--- config.mk ---
export PLATFORM = asap7
export DESIGN_NAME = alu
export DESIGN_NICKNAME = d
export VERILOG_FILES = /design/src/rtl/alu_pkg.sv /design/src/rtl/alu_comb.sv /design/src/rtl/alu.sv
export SDC_FILE = /design/constraint.sdc
export NUM_CORES = 1
export LEC_CHECK = 0
export BUFFER_PORTS_ARGS = -buffer_cell BUFx2_ASAP7_75t_R
export CAP_MARGIN = 5
export CORE_MARGIN = 1.2
export CORE_UTILIZATION = 48
export CORNER = TC
export CTS_CLUSTER_DIAMETER = 10
export CTS_CLUSTER_SIZE = 25
export DETAILED_ROUTE_END_ITERATION = 8
export GPL_TIMING_DRIVEN = 0
export PLACE_DENSITY = 0.68
export RECOVER_POWER = 50
export SLEW_MARGIN = 40
export SYNTH_ARGS = -nofsm -noshare
export SYNTH_HDL_FRONTEND = slang
export SYNTH_SLANG_ARGS = --single-unit
--- constraint.sdc ---
# times in ps, capacitances in fF
create_clock -name clk -period 1350 [get_ports clk]
set_clock_uncertainty 20 [all_clocks]
set_input_delay 135 -clock clk [delete_from_list [all_inputs] [get_ports clk]]
set_output_delay 135 -clock clk [all_outputs]
set_load 5 [all_outputs]
--- src/rtl/alu_pkg.sv ---
// alu_pkg: shared types and constants for the execute-stage ALU.
//   alu_op_e  - 3-bit operation select encoding
//   ALU_WIDTH - default operand/result width
// Optional feature macro used by the ALU files: ALU_ARITH_FLAGS_EN
package alu_pkg;

  localparam int ALU_WIDTH = 32;

  typedef enum logic [2:0] {
    ALU_ADD = 3'd0,
    ALU_SUB = 3'd1,
    ALU_AND = 3'd2,
    ALU_OR  = 3'd3,
    ALU_XOR = 3'd4,
    ALU_SLL = 3'd5,
    ALU_SRL = 3'd6,
    ALU_SLT = 3'd7
  } alu_op_e;

endpackage

--- src/rtl/alu_comb.sv ---
// alu_comb: purely combinational ALU datapath.
// Ports:
//   op_i       - operation select (alu_op_e)
//   a_i, b_i   - operands (b_i low SHAMT_W bits double as shift amount)
//   result_o   - operation result
//   carry_o    - ADD carry-out / SUB borrow (only with ALU_ARITH_FLAGS_EN)
//   overflow_o - signed overflow for ADD/SUB (only with ALU_ARITH_FLAGS_EN)
// Macro: ALU_ARITH_FLAGS_EN adds carry_o/overflow_o and their logic.
module alu_comb
  import alu_pkg::*;
#(
  parameter int WIDTH = ALU_WIDTH
) (
  input  alu_op_e          op_i,
  input  logic [WIDTH-1:0] a_i,
  input  logic [WIDTH-1:0] b_i,
  output logic [WIDTH-1:0] result_o
`ifdef ALU_ARITH_FLAGS_EN
  ,
  output logic             carry_o,
  output logic             overflow_o
`endif
);

  localparam int SHAMT_W = $clog2(WIDTH);

  logic [WIDTH-1:0]   add_res;
  logic [WIDTH-1:0]   sub_res;
  logic [SHAMT_W-1:0] shamt;
  logic               slt;

`ifdef ALU_ARITH_FLAGS_EN
  logic add_c;
  logic sub_b;

  // One extra bit on top of the adder exposes carry-out; for the
  // subtractor the same bit is the unsigned borrow (a < b).
  assign {add_c, add_res} = {1'b0, a_i} + {1'b0, b_i};
  assign {sub_b, sub_res} = {1'b0, a_i} - {1'b0, b_i};

  logic add_ovf;
  logic sub_ovf;

  // Signed overflow: operands of like sign (ADD) or unlike sign (SUB)
  // producing a result whose sign differs from a_i.
  assign add_ovf = (a_i[WIDTH-1] == b_i[WIDTH-1]) && (add_res[WIDTH-1] != a_i[WIDTH-1]);
  assign sub_ovf = (a_i[WIDTH-1] != b_i[WIDTH-1]) && (sub_res[WIDTH-1] != a_i[WIDTH-1]);

  always_comb begin
    carry_o    = 1'b0;
    overflow_o = 1'b0;
    case (op_i)
      ALU_ADD: begin
        carry_o    = add_c;
        overflow_o = add_ovf;
      end
      ALU_SUB: begin
        carry_o    = sub_b;
        overflow_o = sub_ovf;
      end
      default: begin
        carry_o    = 1'b0;
        overflow_o = 1'b0;
      end
    endcase
  end
`else
  assign add_res = a_i + b_i;
  assign sub_res = a_i - b_i;
`endif

  // Upper bits of b_i are ignored for shifts.
  assign shamt = b_i[SHAMT_W-1:0];
  assign slt   = $signed(a_i) < $signed(b_i);

  always_comb begin
    result_o = '0;
    case (op_i)
      ALU_ADD: result_o = add_res;
      ALU_SUB: result_o = sub_res;
      ALU_AND: result_o = a_i & b_i;
      ALU_OR:  result_o = a_i | b_i;
      ALU_XOR: result_o = a_i ^ b_i;
      ALU_SLL: result_o = a_i << shamt;
      ALU_SRL: result_o = a_i >> shamt;
      ALU_SLT: result_o = {{(WIDTH-1){1'b0}}, slt};
      default: result_o = '0;
    endcase
  end

endmodule

--- src/rtl/alu.sv ---
// alu: registered integer ALU for the execute stage, latency one clock.
// Ports:
//   clk       - rising-edge clock
//   rst       - asynchronous active-high reset
//   in_valid  - operands/opcode valid this cycle
//   alu_op    - operation select (see alu_pkg::alu_op_e)
//   in1, in2  - operands (in2 low bits are the shift amount)
//   out       - registered result (held when in_valid=0)
//   out_valid - out/flags hold a result captured on the last edge
//   zero      - out == 0
//   negative  - out[WIDTH-1]
//   carry     - ADD carry / SUB borrow (only with ALU_ARITH_FLAGS_EN)
//   overflow  - ADD/SUB signed overflow (only with ALU_ARITH_FLAGS_EN)
// Macro: ALU_ARITH_FLAGS_EN adds the carry/overflow ports and registers.
module alu
  import alu_pkg::*;
#(
  parameter int WIDTH = ALU_WIDTH
) (
  input  logic             clk,
  input  logic             rst,
  input  logic             in_valid,
  input  logic [2:0]       alu_op,
  input  logic [WIDTH-1:0] in1,
  input  logic [WIDTH-1:0] in2,
  output logic [WIDTH-1:0] out,
  output logic             out_valid,
  output logic             zero,
  output logic             negative
`ifdef ALU_ARITH_FLAGS_EN
  ,
  output logic             carry,
  output logic             overflow
`endif
);

  logic [WIDTH-1:0] res;
  logic [WIDTH-1:0] out_d,   out_q;
  logic             valid_d, valid_q;

`ifdef ALU_ARITH_FLAGS_EN
  logic res_carry;
  logic res_ovf;
  logic carry_d, carry_q;
  logic ovf_d,   ovf_q;
`endif

  alu_comb #(
    .WIDTH (WIDTH)
  ) u_comb (
    .op_i       (alu_op_e'(alu_op)),
    .a_i        (in1),
    .b_i        (in2),
    .result_o   (res)
`ifdef ALU_ARITH_FLAGS_EN
    ,
    .carry_o    (res_carry),
    .overflow_o (res_ovf)
`endif
  );

  always_comb begin
    out_d   = out_q;
    valid_d = in_valid;
    if (in_valid) begin
      out_d = res;
    end
  end

`ifdef ALU_ARITH_FLAGS_EN
  always_comb begin
    carry_d = carry_q;
    ovf_d   = ovf_q;
    if (in_valid) begin
      carry_d = res_carry;
      ovf_d   = res_ovf;
    end
  end

  always_ff @(posedge clk or posedge rst) begin
    if (rst) begin
      carry_q <= 1'b0;
      ovf_q   <= 1'b0;
    end else begin
      carry_q <= carry_d;
      ovf_q   <= ovf_d;
    end
  end

  assign carry    = carry_q;
  assign overflow = ovf_q;
`endif

  always_ff @(posedge clk or posedge rst) begin
    if (rst) begin
      out_q   <= '0;
      valid_q <= 1'b0;
    end else begin
      out_q   <= out_d;
      valid_q <= valid_d;
    end
  end

  // Flags decode the registered result, so reset (out=0) yields zero=1.
  assign out       = out_q;
  assign out_valid = valid_q;
  assign zero      = (out_q == '0);
  assign negative  = out_q[WIDTH-1];

endmodule

### Word level (Yosys, flattened, before mapping)

Cells that the tools add are included.

* add/sub/neg operators: 2
* $mul: 0
* divide/modulo/power cells: 0
* order comparisons: 1
* equality and inequality tests: 7
* shifts and indexed selects: 2
* multiplexer cells: 1
* bitwise operators: 3
* reduce and logical (&&, ||, !) cells: 2

Operator list (count)
* 32-bit one-hot mux with 8 select lines: 1
* 32-bit adder: 1
* 32-bit AND: 1
* 32-bit zero test: 1
* 32-bit less-than comparator: 1
* 32-bit OR: 1
* 32-bit by 5-bit << shifter with 32-bit output: 1
* 32-bit by 5-bit >> shifter with 32-bit output: 1
* 32-bit subtractor: 1
* 32-bit XOR: 1
* 3-bit == test, second input constant: 4
* 3-bit by 2-bit == test with 1-bit output, second input constant: 2
* 3-bit by 1-bit == test with 1-bit output, second input constant: 1
* 3-bit zero test: 1

* flip-flop bits (word level): 33
* latch bits: 0
* RAM bits: 0
* bits in read-only memories: 0
* input bits: 70
* output and inout port bits: 35
* logic and storage cells: 20
* memories: 0

### Logic depth before layout (Yosys ltp)

Gate-level depths: netlist of run 1.

* depth after elaboration: 2
* gate-level depth with buffers: 16
* gate-level depth less buffers: 13

### Cells and area by module

From an unflattened synthesis of run 1, not the netlist that was laid out.

* cells, all modules: 1558
* area total of the unflattened synthesis: 163.704 um^2

Modules (own cells, without submodules)
* alu_comb: instances 1, cells each 1377, area an instance 140.566 um^2, seq. area each 0.000 um^2
* alu: instances 1, cells each 181, area an instance 23.138 um^2, seq. area each 12.510 um^2

### Worst setup path before layout of run 1

No wires, ideal clock.

* kind: input -> register
* start point: input in2[0]
* end point: register out_q[30], in the netlist out[30]
* setup time: 25.2 ps
* arrival: 580.8 ps
* required time: 1304.8 ps
* setup slack: 724.0 ps
* stages: 16
* path buffers: 4
* cell sequence: BUFx2 -> BUFx2 -> BUFx2 -> BUFx2 -> NAND2x1 -> INVx1 -> FAx1 -> OR2x2 -> AO221x1 -> AO32x1 -> AO31x2 -> NAND3x1 -> OA211x2 -> OA211x2 -> OA211x2 -> AOI21x1

* longest elaborated chain between the ends: 2
* elaborated cells on any way between the ends: 5
* those cells by class: 2 x add/sub; 2 x shift; 1 x mux

RTL lines
* start, declared: line alu.sv:25 `input logic [WIDTH-1:0] in2,`
* 32-bit subtractor (tied with other cells): line alu_comb.sv:69 `assign sub_res = a_i - b_i;`
* 32-bit one-hot mux with 8 select lines (*): line alu_comb.sv:78 `case (op_i)`
* end signal, assigned: line alu.sv:99 `out_q <= out_d;`
* end, declared: line alu.sv:38 `logic [WIDTH-1:0] out_d, out_q;`

Mark *: on every way between the ends. The rest lies on a longest branch, timed or not.
A chain may end at the register's enable or synchronous reset.

### Final worst setup path of run 1

* start point: input in2[0]
* end point: register out_q[26], in the netlist out[26]

The elaborated chain is that of the path after synthesis.

==> results of run 1 <==
## sequential cells by signal, summed over array words and instances, names as in the netlist
signal	count
out_valid	1
out	32
## per-stage QoR
step,util,instances,setup slack [ps],area (sq um),power (mW)
after global routing,0.523,1726,694,173,0.243
after global placement,0.520,1718,662,172,0.210
after CTS,0.523,1726,718,173,0.234
after detailed placement,0.520,1718,656,172,0.211
final,0.523,1726,701,173,0.237
after floorplan,-,1509,724,162,0.178
## worst paths after layout
kind	startpoint	end	cells past startpoint
setup / recovery	in2[0]	out[26]	16
setup reg to reg	out[14]	out[14]	2
min in group asynchronous	rst	out[4]	2
max in group asynchronous	rst	out[26]	2
hold / removal	out[18]	out[18]	1
hold reg to reg	out[18]	out[18]	1
## routing by layer
| metal | vias to the layer above | part of all wire | GRT usage | routed length (microns) |
|---|---|---|---|---|
| M7 | - | 0 | 0 | 0 |
| M1 | 5574 | - | - | - |
| M5 | 14 | 0.038 | 0.0325 | 222 |
| M3 | 1874 | 0.46 | 0.310 | 2690 |
| M4 | 242 | 0.17 | 0.0576 | 1020 |
| M2 | 8578 | 0.33 | 0.361 | 1910 |
| M6 | 0 | 0.0022 | 0 | 13 |
## cells by family after synthesis
kind of cell | synth area share
AOI/OAI and AO/OA | 0.429
and+or+nand+nor | 0.249
buffers and inverters | 0.0948
xor gates and xnor gates | 0.0922
adders and majority gates | 0.0572
DFF | 0.0777
other | 0.000272
## report_power, final
part / leakage (nW) / switching [mW] / internal, mW
clock: 1.28 / 0.00924 / 0.0136
sequential: 5.94 / 0.00369 / 0.0300
combinational: 121 / 0.0996 / 0.0810
## layout make-up
| type | instances | area [sq um] | share of cell area |
|---|---|---|---|
| buffer | 126 | 9.74 | 0.0564 |
| clock buffer | 8 | 0.991 | 0.00574 |
| inverter | 126 | 5.51 | 0.0319 |
| multi-input combinational | 1191 | 133 | 0.771 |
| sequential | 33 | 12.5 | 0.0724 |
| tap | 134 | 3.91 | 0.0226 |
| tie | 33 | 1.44 | 0.00836 |
| timing repair buffer | 75 | 5.47 | 0.0317 |
## cell usage in the layout, fill, tap and decap left out, types with 8 or more instances in the layout
cell type / count
AND3x1: 47
OR3x1: 64
DFFASRHQNx1: 33
OA211x2: 147
AO211x2: 8
OR2x2: 29
OA21x2: 77
INVx1: 126
OA22x2: 14
OAI21x1: 25
AO31x2: 13
AO21x1: 160
NOR2x1: 41
AO32x1: 17
NAND2x1: 82
AND4x1: 23
BUFx2: 188
AOI211x1: 18
XOR2x2: 35
OR4x1: 13
AOI22x1: 29
AND2x2: 127
TIEHIx1: 33
AO221x1: 27
AOI21x1: 37
XNOR2x2: 52
MAJx2: 67
## critical path, delay by kind of cell
family / cells / cell delay, ps
simple gates: 4 / 130
buf+inv: 5 / 174
compound gates: 5 / 149
fa+ha+maj: 1 / 33
xor+xnor: 1 / 33
==> impl_metrics.ini, run 1 <==
[route]
drt_iter0_drc = 412
finalWirelength_mm = 5.86
via_per_inst = 9.43
first_pass_iters = 6
detail-route-antenna-nets = 0
vias = 16300
post_drt_wl_per_cell_microns = 3.39
drc = 0

[sta]
timing.final.crit_share = 0.481
rsz0062_at_grt = no
worst_pin_slew_ps = 265
layout_min_cycle_time_ps = 649
holdWs_ps = 42.8
max_freq_ghz = 1.54
setup_violations = 0
fin_tns_setup_ps = 0
slew_headroom = 0.172
drv_slew = 0
finalHoldViolations = 0

[logic_synthesis]
synthCells = 1477
ys_seq_area_frac = 0.0777
ys_ff_latch = 33
synth.avg_cell_area_sq_um = 0.109
synthTopCellsByCount = AO21x1 (160), OA211x2 (147), AND2x2 (127)
synth.yosys.warnings = 1
yosysMostFrequentCell = AO21x1
synth_top_area_share = 0.107
synth_top_flop_cell = DFFASRHQNx1
synth_area_leader_cell = OA211x2
async_reset_ff_frac = 1.00
yosys-top-cells-area = OA211x2 (11%), AO21x1 (8.7%), DFFASRHQNx1 (7.8%)
synth_area_sq_um = 161
synth.distinct_cells = 43

[global_route]
grt_overflow = 0
track_usage = 0.157
grt_pass1_wl_mm = 8.28
grt_pass1_vias = 13600
grt_max_degree = 34

[clocking]
cts_setup_buffers = 0
numCtsBuffers = 5
path_clk_slew_ps = 19
cts_hold_buf = 0
cts_resized = 0
cts_tree = done
h-tree-depth = 2
cts_buffer_depth = 2
clkLatencyLatePin_ps = 54
clock-root-buffer = BUFx4
cts_sinks = 33

[critical_path]
cp_slowest_cell = OR4x1
arrival_ps = 665
max_stage_delay_ps = 54
cpMostUsedCell = BUFx2
critical_path.max_fanout = 10
endpoint_kind = register
start_kind = input pin
cp_data_required_time_ps = 1366
critPathKind = input pin to register
rrSetupSlack_ps = 1166
path_cells = BUFx2 -> BUFx2 -> BUFx2 -> BUFx2 -> NAND2x1 -> INVx1 -> FAx1 -> OR2x2 -> AO221x1 -> AND4x1 -> OA31x2 -> OR4x1 -> AO21x1 -> XOR2x2 -> AO221x1 -> OA21x2

[outcome]
status = finished, final reports clean

[power_and_ir_drop]
p_leak_nw = 128
pwr_density_cell_mw_per_mm2 = 1370
peakVddDrop_uv = 466

[floorplanning]
coreArea_sq_um = 330
fp-row-count = 67
start_util = 0.487
design.portCount = 105
die_x_microns = 20.7
die_h_microns = 20.7
die_area_sq_um = 429

[cells_and_area]
nFillCells = 1974
area_growth_syn_to_layout_pct = 7.31
diodes = 0
layout-drive-gt1-share = 0.492
nets = 1663

[place]
hpwlAfterDp_mm = 4.83
gp_congestion = 0.699
io_buffers = 75

[job]
maxCapViolations = 0

[hold_path]
hold_class = register to register
Note: power is estimated with default switching activity, not from simulation.
==> run 2, diff against run 1 <==
PLACE_DENSITY = 0.71   (was 0.68)
clock period = 570 ps   (was 1350 ps; I/O delays follow)
==> run 2 against run 1 <==
Combinational power rose by 140%. Sequential share of layout area hardly changed. Critical path depth stayed put. Design area is essentially flat. Largest cell class unchanged.
==> impl_metrics.ini, run 2 (same netlist as run 1, synthesis figures left out) <==
[sta]
max_freq_ghz = 1.77
holdWs_ps = 5.69
worst_pin_slew_ps = 276
finalHoldViolations = 0
drv_slew = 0
timing.final.crit_share = 0.991
slew_headroom = 0.138
layout_min_cycle_time_ps = 565
rsz0062_at_grt = no
setup_violations = 0
fin_tns_setup_ps = 0

[clocking]
clkLatencyLatePin_ps = 53
cts_resized = 0
cts_tree = done
h-tree-depth = 2
numCtsBuffers = 5
cts_sinks = 33
cts_buffer_depth = 2
cts_hold_buf = 1
path_clk_slew_ps = 20
clock-root-buffer = BUFx4
cts_setup_buffers = 0

[floorplanning]
coreArea_sq_um = 330
start_util = 0.487
fp-row-count = 67
die_h_microns = 20.7
die_x_microns = 20.7
design.portCount = 105
die_area_sq_um = 429

[route]
m2Wirelength_mm = 1.85
detail-route-antenna-nets = 0
vias = 16400
drc = 0
drt_iter0_drc = 504
via_per_inst = 9.47
top_layer = M6
first_pass_iters = 6
post_drt_wl_per_cell_microns = 3.34
dr_wl_m3_mm = 2.61
routed-wl-m4_mm = 1.06
finalWirelength_mm = 5.76

[place]
place_area_sq_um = 172
gp_congestion = 0.705
io_buffers = 75
hpwlAfterDp_mm = 4.76

[cells_and_area]
final_common_cell = BUFx2
nFillCells = 1886
final_cell_mix = BUFx2 (189), AO21x1 (160), OA211x2 (147)
layout-drive-gt1-share = 0.493
nets = 1664
final_cell_area_sq_um = 173
diodes = 0
area_growth_syn_to_layout_pct = 7.36
largest_reg_flops = 32
multiInputGateArea_sq_um = 133
regArea_sq_um = 12.5

[outcome]
status = finished, final reports clean

[power_and_ir_drop]
pwr_density_cell_mw_per_mm2 = 3250
peakVddDrop_uv = 1440
power_uw = 562
p_leak_nw = 128

[global_route]
grt_pass1_wl_mm = 8.16
grt_max_degree = 34
track_usage = 0.153
grt_pass1_vias = 13600
grt_overflow = 0

[critical_path]
arrival_ps = 580
critPathKind = input pin to register
critical_path.max_fanout = 10
start_kind = input pin
endpoint_kind = register
cp_data_required_time_ps = 585

[hold_path]
hold_class = input pin to register

[job]
maxCapViolations = 0
[run 2: cell count changes in the layout (fill, tap and decap cells not counted), sizes merged]
cell,before,now
BUF,209,210
[run 2: worst paths after layout]
kind	slack, ps	cells after the start	startpoint	to
max in group asynchronous	434	2	rst	out[9]
worst min register to register	41	1	out[18]	out[18]
worst min-delay path	6	2	in_valid	out_valid
worst max register to register	393	2	out[14]	out[14]
worst max-delay path	5	16	in2[0]	out[30]
min in group asynchronous	45	2	rst	out_valid
[run 2: power breakdown]
| group | leakage, nW | total, mW | switching (mW) | internal, mW |
|---|---|---|---|---|
| sequential | 5.94 | 0.0796 | 0.00865 | 0.0710 |
| combinational | 121 | 0.428 | 0.236 | 0.192 |
| clock | 1.28 | 0.0541 | 0.0219 | 0.0322 |
| total | 128 | 0.562 | 0.267 | 0.295 |
[run 2: per-layer routing]
layer | GRT usage | up-vias
M5 | 0.0344 | 21
M6 | 0.000580 | 0
M7 | 0 | -
M3 | 0.298 | 1887
M2 | 0.357 | 8625
M1 | - | 5575
M4 | 0.0568 | 252
[run 2: through the flow]
stage	utilization	std cells	setup WS [ps]
2_1_floorplan	-	1509	22.0
3_3_place_gp	0.520	1718	-39.0
3_5_place_dp	0.520	1718	-41.4
4_1_cts	0.523	1727	17.8
5_1_grt	0.523	1727	0.194
6_report	0.523	1727	5.08
[run 2: area by class of cell]
type	count	share of cell area
Buffer	126	0.0564
Clock buffer	8	0.00574
Inverter	126	0.0319
Multi-Input combinational cell	1191	0.771
Sequential cell	33	0.0724
Tap cell	134	0.0226
Tie cell	33	0.00836
Timing Repair Buffer	76	0.0321
[run 2: worst max-delay path, stage by stage]
cell	delay, ps
BUFx2	22
BUFx2	41
BUFx2	45
BUFx2	41
NAND2x1	21
INVx1	14
FAx1	40
OR2x2	32
AO221x1	33
AO32x1	40
AO31x2	36
NAND3x1	11
OA211x2	44
OA211x2	34
OA211x2	40
AOI21x1	14
